## config.mk

```make
export PLATFORM = asap7
export DESIGN_NAME = lcd_power_sequencer
export DESIGN_NICKNAME = d
export VERILOG_FILES = /design/src/rtl/lcd_power_sequencer.sv
export SDC_FILE = /design/constraint.sdc
export NUM_CORES = 1
export LEC_CHECK = 0
export BUFFER_PORTS_ARGS = -buffer_cell BUFx4_ASAP7_75t_R
export CAP_MARGIN = 15
export CORE_ASPECT_RATIO = 2
export CORE_MARGIN = 2
export CORE_UTILIZATION = 55
export CORNER = BC
export CTS_CLUSTER_DIAMETER = 25
export DETAILED_ROUTE_END_ITERATION = 10
export MAX_ROUTING_LAYER = M5
export PLACE_DENSITY_LB_ADDON = 0.08
export SLEW_MARGIN = 15
export SYNTH_ARGS = -nofsm -noshare
export SYNTH_HDL_FRONTEND = slang
export SYNTH_SLANG_ARGS = --single-unit
```

## constraint.sdc

```tcl
# times in ps, capacitances in fF
create_clock -name PixelClk -period 450 [get_ports PixelClk]
set_clock_uncertainty 20 [all_clocks]
set_input_delay 90 -clock PixelClk [delete_from_list [all_inputs] [get_ports PixelClk]]
set_output_delay 90 -clock PixelClk [all_outputs]
set_load 1 [all_outputs]
```

## src/rtl/lcd_power_sequencer.sv

```systemverilog
// lcd_power_sequencer: panel power-up/down sequencing and frame-aligned test-pattern selection.
// Optional macro LCD_AUTOCYCLE_EN enables automatic pattern cycling every AUTO_FRAMES frames while ON.
module lcd_power_sequencer #(
    parameter logic [23:0] DISP_DLY     = 24'd90000,
    parameter logic [7:0]  WARM_FRAMES  = 8'd4,
    parameter logic [23:0] OFF_DLY      = 24'd90000,
    parameter int          NUM_PATTERNS = 4,
    parameter logic [15:0] AUTO_FRAMES  = 16'd120
) (
    input  logic        PixelClk,
    input  logic        nRST,
    input  logic        start_req,
    input  logic        pattern_next,
    input  logic        vsync_in,
    output logic        tg_rst_n,
    output logic        LCD_DISP,
    output logic        LCD_BL,
    output logic [1:0]  pattern_sel,
    output logic [15:0] frame_cnt,
    output logic        ready
);
    typedef enum logic [2:0] {S_OFF, S_DISP, S_TG, S_ON, S_BLOFF, S_TGOFF} state_t;

    localparam logic [23:0] DISP_LAST = DISP_DLY - 24'd1;
    localparam logic [23:0] WARM_LAST = 24'(WARM_FRAMES) - 24'd1;
    localparam logic [23:0] OFF_LAST  = OFF_DLY - 24'd1;
    localparam logic [1:0]  PAT_LAST  = 2'(NUM_PATTERNS - 1);

    state_t      state_q, state_d;
    logic [23:0] cnt_q, cnt_d;
    logic [15:0] frame_q, frame_d;
    logic [1:0]  sel_q, sel_d;
    logic        pend_q, pend_d;
    logic        vsync_q;
    logic        tg_q, disp_q, on_q;
    logic        fe, on, adv, auto_hit, entered;

    // Frame edges only count while the generator is released, so a parked vsync cannot advance anything.
    assign fe      = vsync_q & ~vsync_in & tg_q;
    assign on      = state_q == S_ON;
    assign entered = state_d != state_q;
    assign adv     = on & fe & (pend_q | pattern_next | auto_hit);

`ifdef LCD_AUTOCYCLE_EN
    localparam logic [15:0] AUTO_LAST = AUTO_FRAMES - 16'd1;
    logic [15:0] auto_q, auto_d;
    assign auto_hit = on & fe & (auto_q == AUTO_LAST);
    assign auto_d   = ((state_d == S_ON && !on) || adv) ? 16'd0 : (on & fe) ? auto_q + 16'd1 : auto_q;
    always_ff @(posedge PixelClk or negedge nRST) begin
        if (!nRST) auto_q <= 16'd0;
        else       auto_q <= auto_d;
    end
`else
    assign auto_hit = 1'b0;
`endif

    always_comb begin
        state_d = state_q;
        case (state_q)
            S_OFF:   if (start_req) state_d = S_DISP;
            S_DISP:  if (!start_req) state_d = S_TGOFF;
                     else if (cnt_q == DISP_LAST) state_d = S_TG;
            S_TG:    if (!start_req) state_d = S_TGOFF;
                     else if (fe && cnt_q == WARM_LAST) state_d = S_ON;
            S_ON:    if (!start_req) state_d = S_BLOFF;
            S_BLOFF: if (fe) state_d = S_TGOFF;
            S_TGOFF: if (cnt_q == OFF_LAST) state_d = S_OFF;
            default: state_d = S_OFF;
        endcase
    end

    assign cnt_d   = entered ? 24'd0
                   : (state_q == S_DISP || state_q == S_TGOFF || (state_q == S_TG && fe)) ? cnt_q + 24'd1
                   : cnt_q;
    assign frame_d = (state_d == S_TG && state_q != S_TG) ? 16'd0 : fe ? frame_q + 16'd1 : frame_q;
    assign sel_d   = adv ? ((sel_q == PAT_LAST) ? 2'd0 : sel_q + 2'd1) : sel_q;
    assign pend_d  = (state_d == S_OFF || adv) ? 1'b0 : (pattern_next && state_q != S_OFF) ? 1'b1 : pend_q;

    always_ff @(posedge PixelClk or negedge nRST) begin
        if (!nRST) begin
            state_q <= S_OFF;
            cnt_q   <= 24'd0;
            frame_q <= 16'd0;
            sel_q   <= 2'd0;
            pend_q  <= 1'b0;
            vsync_q <= 1'b1;
            tg_q    <= 1'b0;
            disp_q  <= 1'b0;
            on_q    <= 1'b0;
        end else begin
            state_q <= state_d;
            cnt_q   <= cnt_d;
            frame_q <= frame_d;
            sel_q   <= sel_d;
            pend_q  <= pend_d;
            vsync_q <= vsync_in;
            tg_q    <= state_d inside {S_TG, S_ON, S_BLOFF};
            disp_q  <= state_d != S_OFF;
            on_q    <= state_d == S_ON;
        end
    end

    assign tg_rst_n    = tg_q;
    assign LCD_DISP    = disp_q;
    assign LCD_BL      = on_q;
    assign ready       = on_q;
    assign pattern_sel = sel_q;
    assign frame_cnt   = frame_q;
endmodule

```

==> results, run 1 <==
- The run finished with clean final reports.
- The actual slew at the worst max-slew pin is 110 ps.
- In this run the cell area of the synthesized design comes to 38.6 sq um.
- For this run, design rule violations remaining after detail routing come to 0.
- For this run, the number of Yosys warnings is 1.
- Averaged over all synthesized cells, the footprint is 0.152 sq um.
- The floorplan step defined a die boundary enclosing 157 sq um.
- The register area is 19.0 sq um.
- In the routed layout, each cell is associated on average with a via count of 6.00.
- The maximum fanout encountered on the critical timing path is 5.
- The clock slew seen by the registers of the worst setup and hold paths is 19 ps.
- The post-route total power is 0.322 mW.
- After synthesis, the most frequently instantiated cells are DFFASRHQNx1 (50), INVx1 (27), OR3x1 (24).
- The worst path uses 64.4% of the clock period.
- The max-slew violation count was 0.
- The number of H-tree levels is 2.
- Once placement completed, the tool counted placed cells totaling 405.
- Clock tree synthesis found a total of 50 sinks.
- After synthesis the netlist holds a flip-flop and latch count of 50.
- The first global-routing pass estimated 1.13 mm of wire.
- The average wire per cell in the routed design is 1.64 um.
- The signed area change from the synthesized netlist to the final layout is 19.0%.
- The vertical die dimension is 15.8 um.
- The count of instances resized after the clock tree is built is 0.
- For this design the static power due to leakage is 22.1 nW.
- The number of hold-slack violations in the final timing report came to 0.
- Data on the critical path arrives at its endpoint at 299 ps.
- The total overflow left after global routing is 0.
- The number of max-cap violations is 0.
- Summed over all instances, the cell type with the most area after synthesis is DFFASRHQNx1.
- Together, buffers and inverters on the worst path number 1.
- The setup path with the least slack is of type input pin to flop.
- The critical path launch point type is an input pin.
- Broken down by cell family, the worst path's largest delay share belongs to simple AND/OR/NAND/NOR gates.
- After clock tree synthesis, the flow added hold-fix buffers numbering 0.
- The required time at the endpoint of the critical path is 460 ps.
- Across the VDD grid, the largest voltage drop is 4.69 mV.
- Setup repair after global routing left no endpoint under its margin.
- The source-to-sink clock delay at the later pin of the worst-skew pair is 43 ps.
- In the final layout, the multi-input gates occupy 17.7 sq um.
- At the end of routability-driven placement, the weighted congestion stood at 0.586.
- The most instantiated flip-flop cell in the synthesis netlist is DFFASRHQNx1.
- The count of buffers from port buffering is 26.
- The worst setup path is captured at a flop.
- The worst hold-check path type is flop to flop.
- The repair_antennas step left the layout with diodes totalling 0.
- The maximum single-stage delay on the critical path is 47 ps.
- For this design the ratio of total power to cell area is 7020 mW/mm^2.
- The total setup buffers inserted after CTS is 0.
- The most frequent cell after synthesis is DFFASRHQNx1.
- The final worst-path setup slack is 160 ps.
- The total wire length is 673 um.
- The region available for standard cell placement spans 67.7 sq um.
- Across all hold checks on the routed design, the worst slack comes to 30.8 ps.
- The count of vias placed by the detailed router is 2468.
- The pre-CTS setup slack is 117 ps.
- The number of global-route vias before repair was 2400.
- The first TritonRoute pass finished after 4 iterations.
- The time the final worst path needs with I/O delays and setup is 290 ps.
- In the final timing run, aggregate negative setup slack is 0 ps.
- Summing the sequential cell areas from Yosys gives 49.2% of the chip area.
- Synthesis handed over a netlist of 253 instances.
- Once detailed placement completed, the half-perimeter wirelength came to 515 um.
- In this run, the number of DRC markers left after iteration 0 of detailed routing was 38.
- In this run the tightest slew margin relative to its limit is 65.7%.
- The signal on the critical path passes through BUFx4 > OR5x1 > OR4x1 > OR5x1 > OR3x1 > XNOR2x1 > AND2x4.
- For this configuration, the core starts out at a cell density of 56.9%.
- By area the synthesized netlist is led by DFFASRHQNx1 (49%), OR3x1 (5.4%), XOR2x2 (5.4%).
- Global routing used 7.15% of the available tracks across all layers.
- The clock passes through at most 2 buffers.
- The timing-limited maximum frequency is 3450 MHz.
- The cell sitting at the root of the clock tree is a BUFx4.
- For this run, the number of standard cells in the final layout without fillers is 411.
- The layout filler cell count is 402.
- The number of primary I/O pins is 27.
- The count of nets left with antenna violations once routing finished came out at 0.
- The layout cell share with drive strength beyond 1 is 27.1%.
- The total setup violations reported at the end of the flow is 0.
- TritonCTS built the clock tree.
- After synthesis, the share of flip-flops with an asynchronous set or reset is 100%.
- The row count is 43.
- The largest individual stage delay along the critical path comes from the cell OR5x1.
- The number of different library cells used by synthesis comes to 27.
- The die extent in x is 9.92 um.
- The pin count of the biggest net entering global routing is 51.
- The layout net count is 331.
- The cell that appears most often on the critical path is OR5x1.
- Of the post-synthesis cell area, the dominant cell type holds 49.2%.
- TritonCTS created 5 clock buffers.
flip-flops by register name, summed over array words and instances, names as in the netlist, 2 cells and up:
signal       count
cnt_q           24
state_q          3
frame_cnt       16
pattern_sel      2
area by class of cell:
cell class | count | area share, %
Inverter | 28 | 2.70
Multi-Input combinational cell | 165 | 38.5
Tie cell | 50 | 4.77
Clock buffer | 6 | 1.49
Tap cell | 86 | 5.47
Sequential cell | 50 | 41.3
Timing Repair Buffer | 26 | 5.78
power breakdown:
part | internal, mW | switching (mW)
Clock | 0.0369 | 0.0488
Sequential | 0.136 | 0.0197
Combinational | 0.0442 | 0.0364
placed cells by master, fill, tap and decap left out, types with 2 or more instances in the layout:
cell type | Yosys | final
AND3x1 | 22 | 22
AND4x1 | 6 | 6
OA21x2 | 2 | 2
AND2x2 | 22 | 22
DFFASRHQNx1 | 50 | 50
XNOR2x2 | 9 | 9
AO21x1 | 8 | 8
BUFx4 | 0 | 31
OAI21x1 | 15 | 15
OR4x1 | 14 | 14
NAND3x1 | 2 | 2
OR3x1 | 24 | 24
XOR2x2 | 13 | 13
OR2x2 | 4 | 4
NOR2x1 | 3 | 3
TIEHIx1 | 1 | 50
OR5x1 | 5 | 5
OA211x2 | 3 | 3
INVx1 | 27 | 27
NAND2x1 | 7 | 7
cells by family (layout without fill, tap and decap cells):
| group | Yosys count | in the layout | share of synthesized area (%) |
|---|---|---|---|
| other | 1 | 50 | 0.113 |
| and+or+nand+nor | 112 | 112 | 27.3 |
| AOI/OAI and AO/OA | 30 | 30 | 8.85 |
| DFF | 50 | 50 | 49.2 |
| buffers and inverters | 37 | 60 | 4.92 |
| xor gates and xnor gates | 23 | 23 | 9.61 |
tightest hold or removal path, cell delays in order, from the launching register on:
cell	delay [ps]
DFFASRHQNx1	46
OAI21x1	7
AND3x1	12
layer usage:
layer	track usage, %	routed length [um]
M4	1.34	34
M7	-	0
M5	1.86	19
M2	10.1	227
M6	-	0
M3	13.0	391
worst paths after layout:
kind,from,endpoint,slack (ps),cells past startpoint
min reg2reg,frame_cnt[12]$_DFFE_PN0P_,frame_cnt[12]$_DFFE_PN0P_,31,2
max reg2reg,tg_rst_n$_DFF_PN0_,frame_cnt[15]$_DFFE_PN0P_,169,6
max in group asynchronous,nRST,vsync_q$_DFF_PN1_,325,1
max,vsync_in,frame_cnt[15]$_DFFE_PN0P_,160,7
min in group asynchronous,nRST,pattern_sel[1]$_DFFE_PN0P_,37,1
min,frame_cnt[12]$_DFFE_PN0P_,frame_cnt[12]$_DFFE_PN0P_,31,2
through the flow:
stage	utilization, %	area, sq um
floorplan	-	40.7
global placement	66.8	45.2
detailed placement	66.8	45.2
CTS	67.8	45.9
global route	67.8	45.9
finish	67.8	45.9
Power figures use the tool's default switching activity.
==> inputs of run 2 (changes only) <==
==> constraint.sdc (replaced) <==
# times in ps, capacitances in fF
create_clock -name PixelClk -period 280 [get_ports PixelClk]
set_clock_uncertainty 20 [all_clocks]
set_input_delay 56 -clock PixelClk [delete_from_list [all_inputs] [get_ports PixelClk]]
set_output_delay 56 -clock PixelClk [all_outputs]
set_load 1 [all_outputs]
==> results, run 2 (synthesis gave the netlist of run 1 again) <==
- The clock buffer count from CTS is 5 (unchanged).
- The flow ran to the end, and the final reports show no timing, DRC or antenna violations.
- The timing-limited maximum frequency is 3760 MHz.
- The final worst-path setup slack was 14.0 ps (-146 ps).
- The critical path launch point type is a flop.
- The number of cells after detailed placement is 420 (+3.7%).
- The worst hold-check path type is input pin to async pin.
- The pre-CTS setup slack is -0.970 ps (-118 ps).
- Setup repair after global routing left no endpoint under its margin.
- STA classifies the critical path endpoint as a flop.
- The static leakage came to 24.6 nW (+11%).
- The worst vdd rail ir drop is 8.99 mV (+92%).
- The count of instances resized after the clock tree is built is 0 (unchanged).
- The time the final worst path needs with I/O delays and setup is 266 ps.
- The wire length of the first global-routing pass is 1.15 mm (+1.8%).
- The final design utilization came to 70.3% (+2.6 points).
- The source-to-sink clock delay at the later pin of the worst-skew pair came to 44 ps (about the same).
- The DRC violation count after routing was 0 (unchanged).
- The total wire length is 689 um (+2.4%).
- The number of global-route vias before repair is 2424 (+1.0%).
- The number of primary I/O pins was 27 (unchanged).
- The detailed router's first-iteration violation count came to 29 (-24%).
- The global-route total usage across every layer was 7.32% (+0.17 points).
- Leaving out fill and tap cells, the most frequent cells in the layout are DFFASRHQNx1 (50), TIEHIx1 (50), BUFx4 (31).
- The number of H-tree levels came to 2 (unchanged).
- The core region area is 67.7 sq um (unchanged).
- The number of max-cap violations was 0 (unchanged).
- The count of vias placed by the detailed router is 2546 (+3.2%).
- The initial cell density of the core came to 56.9% (unchanged).
- The setup slack of the most critical reg-to-reg path was 14 ps (-155 ps).
- The max-slew headroom at the worst pin is 67.6% (+1.9 points).
- The number of buffers on the longest clock path is 2 (unchanged).
- The footprint of the multi-input gates is 17.7 sq um (unchanged).
- Of the available clock period, the critical path in the final layout requires 95.0%.
- The layout net count is 347 (+4.8%).
- The total power density per cell area is 11800 mW/mm^2 (+68%).
- TritonCTS built the clock tree.
- The count of nets left with antenna violations after detail routing was 0 (unchanged).
- The total setup buffers inserted after CTS is 0 (unchanged).
- The actual slew at the worst max-slew pin was 104 ps (-6.17 ps).
- The required time at the endpoint of the critical path is 291 ps (-168 ps).
- The pin count of the biggest net entering global routing is 51 (unchanged).
- The setup path with the least slack is of type flop to flop.
- The critical path data arrival time is 277 ps (-22 ps).
- The final non-filler cell total is 429 (+4.4%).
- In this run the clock root is driven by a BUFx4.
- The hold buffer count at CTS is 1 (+1).
- The count of buffers from port buffering is 26 (unchanged).
- The number of hold-slack violations in the final timing report was 0 (unchanged).
- The post-route total power is 0.563 mW (+75%).
- From synthesis to final layout, the design area changed by 23.6%.
- The via count normalized by instance count is 5.93 (-1.2%).
- The maximum fanout encountered on the critical timing path came to 8 (+3).
- The die extent in x came to 9.92 um (unchanged).
- The depth of the worst register-to-register path is 7 (+1).
- The max-slew violation count came to 0 (unchanged).
- The average wire per cell in the routed design came to 1.61 um (-1.9%).
- The register name with the most flops is cnt_q.
- The row count was 43 (unchanged).
- The routability-driven placement congestion ratio is 0.553 (-5.6%).
- The vertical die dimension came to 15.8 um (unchanged).
- The number of flip-flops in the largest register is 24 (unchanged).
- The layout filler cell count came to 368 (-8.5%).
- The startpoint identified for the worst register-to-register timing path is cnt_q[1]$_DFFE_PN0P_.
- The end of the worst register-to-register path is cnt_q[12]$_DFFE_PN0P_.
- The full die area was 157 sq um (unchanged).
- The total setup violations reported at the end of the flow is 0 (unchanged).
- The clock slew seen by the registers of the worst setup and hold paths is 19 ps (about the same).
- The total negative slack is 0 ps (unchanged).
- The post-DP HPWL is 534 um (+3.7%).
- The layout cell share with drive strength beyond 1 is 30.9% (+3.8 points).
- The register area is 19.0 sq um (unchanged).
- The number of inserted diodes came to 0 (unchanged).
- The number of clock sinks was 50 (unchanged).
- The overflow left after global routing is 0 (unchanged).
- The length of the first detailed-routing pass in iterations came to 3 (-1).
## run 2: cell count changes in the layout (fill, tap and decap cells not counted)
| cell | before | now |
|---|---|---|
| BUFx3 | 0 | 14 |
| BUFx6f | 0 | 1 |
| BUFx12 | 0 | 1 |
| BUFx2 | 0 | 2 |
## run 2: power by group
| group | switching (mW) | internal (mW) |
|---|---|---|
| clock network | 0.0820 | 0.0876 |
| logic | 0.0710 | 0.0825 |
| registers | 0.0211 | 0.218 |
| total | 0.174 | 0.388 |
## run 2: metrics by stage
step / cell area (sq um) / hold WS [ps]
finish: 47.6 / 1.90
CTS: 47.6 / 7.12
detailed placement: 46.6 / 31.0
floorplan: 40.7 / 10.2
global placement: 46.6 / 30.6
global route: 47.6 / 4.89
## run 2: routing by layer
layer	wire [um]	share of wire (%)	track usage [%]	vias to the layer above
M1	-	-	-	989
M6	0	0	-	0
M7	0	0	-	-
M2	230	33	10.5	1452
M5	22	3.2	1.93	0
M3	407	59	13.1	88
M4	29	4.2	1.36	17
## run 2: worst max-delay path by stage
stage / end / startpoint / slack, ps / cells past startpoint
2_1_floorplan: frame_cnt[15]$_DFFE_PN0P_ / vsync_in / 11 / 6
3_3_place_gp: cnt_q[12]$_DFFE_PN0P_ / vsync_in / 0.7 / 8
5_1_grt: cnt_q[12]$_DFFE_PN0P_ / tg_rst_n$_DFF_PN0_ / 8 / 7
4_1_cts: cnt_q[12]$_DFFE_PN0P_ / tg_rst_n$_DFF_PN0_ / 16 / 7
6_report: cnt_q[12]$_DFFE_PN0P_ / cnt_q[1]$_DFFE_PN0P_ / 14 / 7
3_5_place_dp: cnt_q[12]$_DFFE_PN0P_ / vsync_in / -1 / 8
## run 2: layout make-up
| type | instances | area share, % |
|---|---|---|
| clock buffer | 8 | 2.08 |
| inverter | 28 | 2.60 |
| multi-input combinational | 165 | 37.1 |
| sequential | 50 | 39.8 |
| tap | 86 | 5.26 |
| tie | 50 | 4.59 |
| timing repair buffer | 42 | 8.60 |
## run 2: critical path, stage by stage (launching register included)
cell         delay, ps
DFFASRHQNx1         55
OR4x1               39
OR3x1               23
AO21x1              30
BUFx3               24
OR3x1               23
XOR2x2              24
AND2x2              14
==> inputs of run 3 (changes only) <==
==> constraint.sdc (replaced) <==
# times in ps, capacitances in fF
create_clock -name PixelClk -period 295 [get_ports PixelClk]
set_clock_uncertainty 20 [all_clocks]
set_input_delay 59 -clock PixelClk [delete_from_list [all_inputs] [get_ports PixelClk]]
set_output_delay 59 -clock PixelClk [all_outputs]
set_load 1 [all_outputs]
==> results, run 3 (synthesis gave the netlist of run 1 again) <==
- The maximum single-stage delay on the critical path is 56 ps (about the same).
- Walking the worst path, the cells encountered are OR3x1 > OR4x1 > AO21x1 > BUFx6f > OR3x1 > XOR2x2 > AND2x2.
- The number of global-route vias before repair is 2440 (+0.66%).
- The count of nets left with antenna violations after detail routing was 0 (unchanged).
- The post-DP HPWL was 514 um (-3.7%).
- The required time at the endpoint of the critical path is 307 ps (+16 ps).
- The layout net count was 343 (-1.2%).
- The number of H-tree levels is 2 (unchanged).
- The static leakage is 23.8 nW (-3.5%).
- The clock buffer count from CTS was 5 (unchanged).
- The routability-driven placement congestion ratio is 0.557 (+0.60%).
- The layout cell share with drive strength beyond 1 is 30.1% (-0.82 points).
- TritonCTS built the clock tree.
- The global-route total usage across every layer came to 7.19% (-0.13 points).
- The run finished with clean final reports.
- The source-to-sink clock delay at the later pin of the worst-skew pair is 44 ps (about the same).
- The wire length of the first global-routing pass is 1.13 mm (-2.3%).
- The M3 wire length is 400 um (-1.7%).
- The max-slew headroom at the worst pin is 71.0% (+3.4 points).
- The max-slew violation count is 0 (unchanged).
- The M2 layer wirelength in the final routing came to 220 um (-4.3%).
- The timing-limited maximum frequency is 3800 MHz (+1.0%).
- The worst hold-check path type is input pin to async pin.
- The worst setup path is captured at a flop.
- The cell area after placement was 46.2 sq um (-0.75%).
- The number of clock sinks was 50 (unchanged).
- The number of hold-slack violations in the final timing report came to 0 (unchanged).
- The row count is 43 (unchanged).
- The number of primary I/O pins is 27 (unchanged).
- The total setup violations reported at the end of the flow is 0 (unchanged).
- The actual slew at the worst max-slew pin is 92.8 ps (-10.9 ps).
- The number of flip-flops in the largest register is 24 (unchanged).
- The cell with the largest stage delay on the worst path is DFFASRHQNx1.
- The time the final worst path needs with I/O delays and setup came to 263 ps (-2.65 ps).
- The pin count of the biggest net entering global routing came to 51 (unchanged).
- The worst vdd rail ir drop is 8.28 mV (-7.9%).
- The combined buffer and inverter count along the critical path is 1 (unchanged).
- The worst setup path is of the flop to flop kind.
- The vertical die dimension is 15.8 um (unchanged).
- The average wire per cell in the routed design is 1.57 um (-2.1%).
- The master cell of the clock root buffer is BUFx4.
- The DRC violation count after routing is 0 (unchanged).
- The detailed router's first-iteration violation count came to 37 (+28%).
- The worst setup path is launched from a flop.
- The total negative slack came to 0 ps (unchanged).
- The total wire length is 668 um (-3.0%).
- The die extent in x is 9.92 um (unchanged).
- Counting stages on the worst path, the most repeated cell is OR3x1.
- The critical path data arrival time was 275 ps (-2 ps).
- The full die area is 157 sq um (unchanged).
- Setup repair after global routing left no endpoint under its margin.
- The amount of wire on M4 after detailed routing is 28 um (-3.4%).
- The library cells used most frequently in the layout, excluding fill and tap cells, are DFFASRHQNx1 (50), TIEHIx1 (50), BUFx4 (31).
- The count of vias placed by the detailed router is 2473 (-2.9%).
- The kind of cell with the highest combined delay along the critical path is simple AND/OR/NAND/NOR gates.
- The clock slew seen by the registers of the worst setup and hold paths is 21 ps (about the same).
- The core region area came to 67.7 sq um (unchanged).
- The count of instances resized after the clock tree is built is 0 (unchanged).
- The maximum fanout encountered on the critical timing path was 8 (unchanged).
- The number of inserted diodes is 0 (unchanged).
- The setup slack of the most critical reg-to-reg path is 32 ps (+18 ps).
- The register name with the most flops is cnt_q.
- The number of max-cap violations is 0 (unchanged).
- The length of the first detailed-routing pass in iterations is 4 (+1).
- The total power density per cell area is 10700 mW/mm^2 (-9.6%).
- The number of buffers on the longest clock path is 2 (unchanged).
- The final critical-path share of the clock period is 89.3% (-5.7 points).
- The final instance area is 47.0 sq um (-1.3%).
- The count of buffers from port buffering is 26 (unchanged).
- The initial cell density of the core was 56.9% (unchanged).
- The overflow left after global routing came to 0 (unchanged).
- The via count normalized by instance count is 5.82 (-2.0%).
- The area growth from synthesis to layout is 22.0%.
run 3: through the flow:
| stage | power [mW] | utilization [%] | hold WS [ps] | worst slack [ps] | std cells |
|---|---|---|---|---|---|
| CTS | 0.506 | 69.5 | 9.20 | 33.5 | 425 |
| global route | 0.522 | 69.5 | 7.32 | 26.1 | 425 |
| floorplan | 0.338 | - | 13.2 | 22.9 | 302 |
| global placement | 0.374 | 68.3 | 30.8 | 14.5 | 416 |
| detailed placement | 0.376 | 68.3 | 31.5 | 13.3 | 416 |
| finish | 0.502 | 69.5 | 7.59 | 31.6 | 425 |
run 3: worst paths after layout:
path                                            from  depth (start not counted)                         end
max                               tg_rst_n$_DFF_PN0_                          7       cnt_q[12]$_DFFE_PN0P_
min                                             nRST                          1  pattern_sel[1]$_DFFE_PN0P_
max reg2reg                       tg_rst_n$_DFF_PN0_                          7       cnt_q[12]$_DFFE_PN0P_
min reg2reg                frame_cnt[11]$_DFFE_PN0P_                          2   frame_cnt[12]$_DFFE_PN0P_
max in group asynchronous                       nRST                          1           vsync_q$_DFF_PN1_
min in group PixelClk                       vsync_in                          2           vsync_q$_DFF_PN1_
run 3: repair_timing:
item | CTS | global route
setup endpoints to repair | 0 | 0
setup buffers | 0 | 0
hold buffers | 1 | 0
endpoints found under the hold margin | 1 | 0
run 3: where the power goes:
group / internal [mW] / switching [mW] / leakage [nW]
clock network: 0.0492 / 0.0833 / 0.538
registers: 0.207 / 0.0226 / 5.52
logic: 0.0757 / 0.0643 / 17.7
total: 0.332 / 0.170 / 23.8
run 3: final cells by class:
| cell class | instances | area [sq um] |
|---|---|---|
| Multi-Input combinational cell | 165 | 17.7 |
| Timing Repair Buffer | 38 | 3.75 |
| Clock buffer | 6 | 0.583 |
| Clock inverter | 2 | 0.160 |
| Tap cell | 86 | 2.51 |
| Tie cell | 50 | 2.19 |
| Fill cell | 382 | 20.7 |
| Sequential cell | 50 | 19.0 |
| Inverter | 28 | 1.24 |
run 3: routing by layer:
metal	GRT usage, %	share of wire [%]
M5	1.86	2.7
M3	13.3	60
M2	9.77	33
M7	-	0
M4	1.41	4.2
M6	-	0
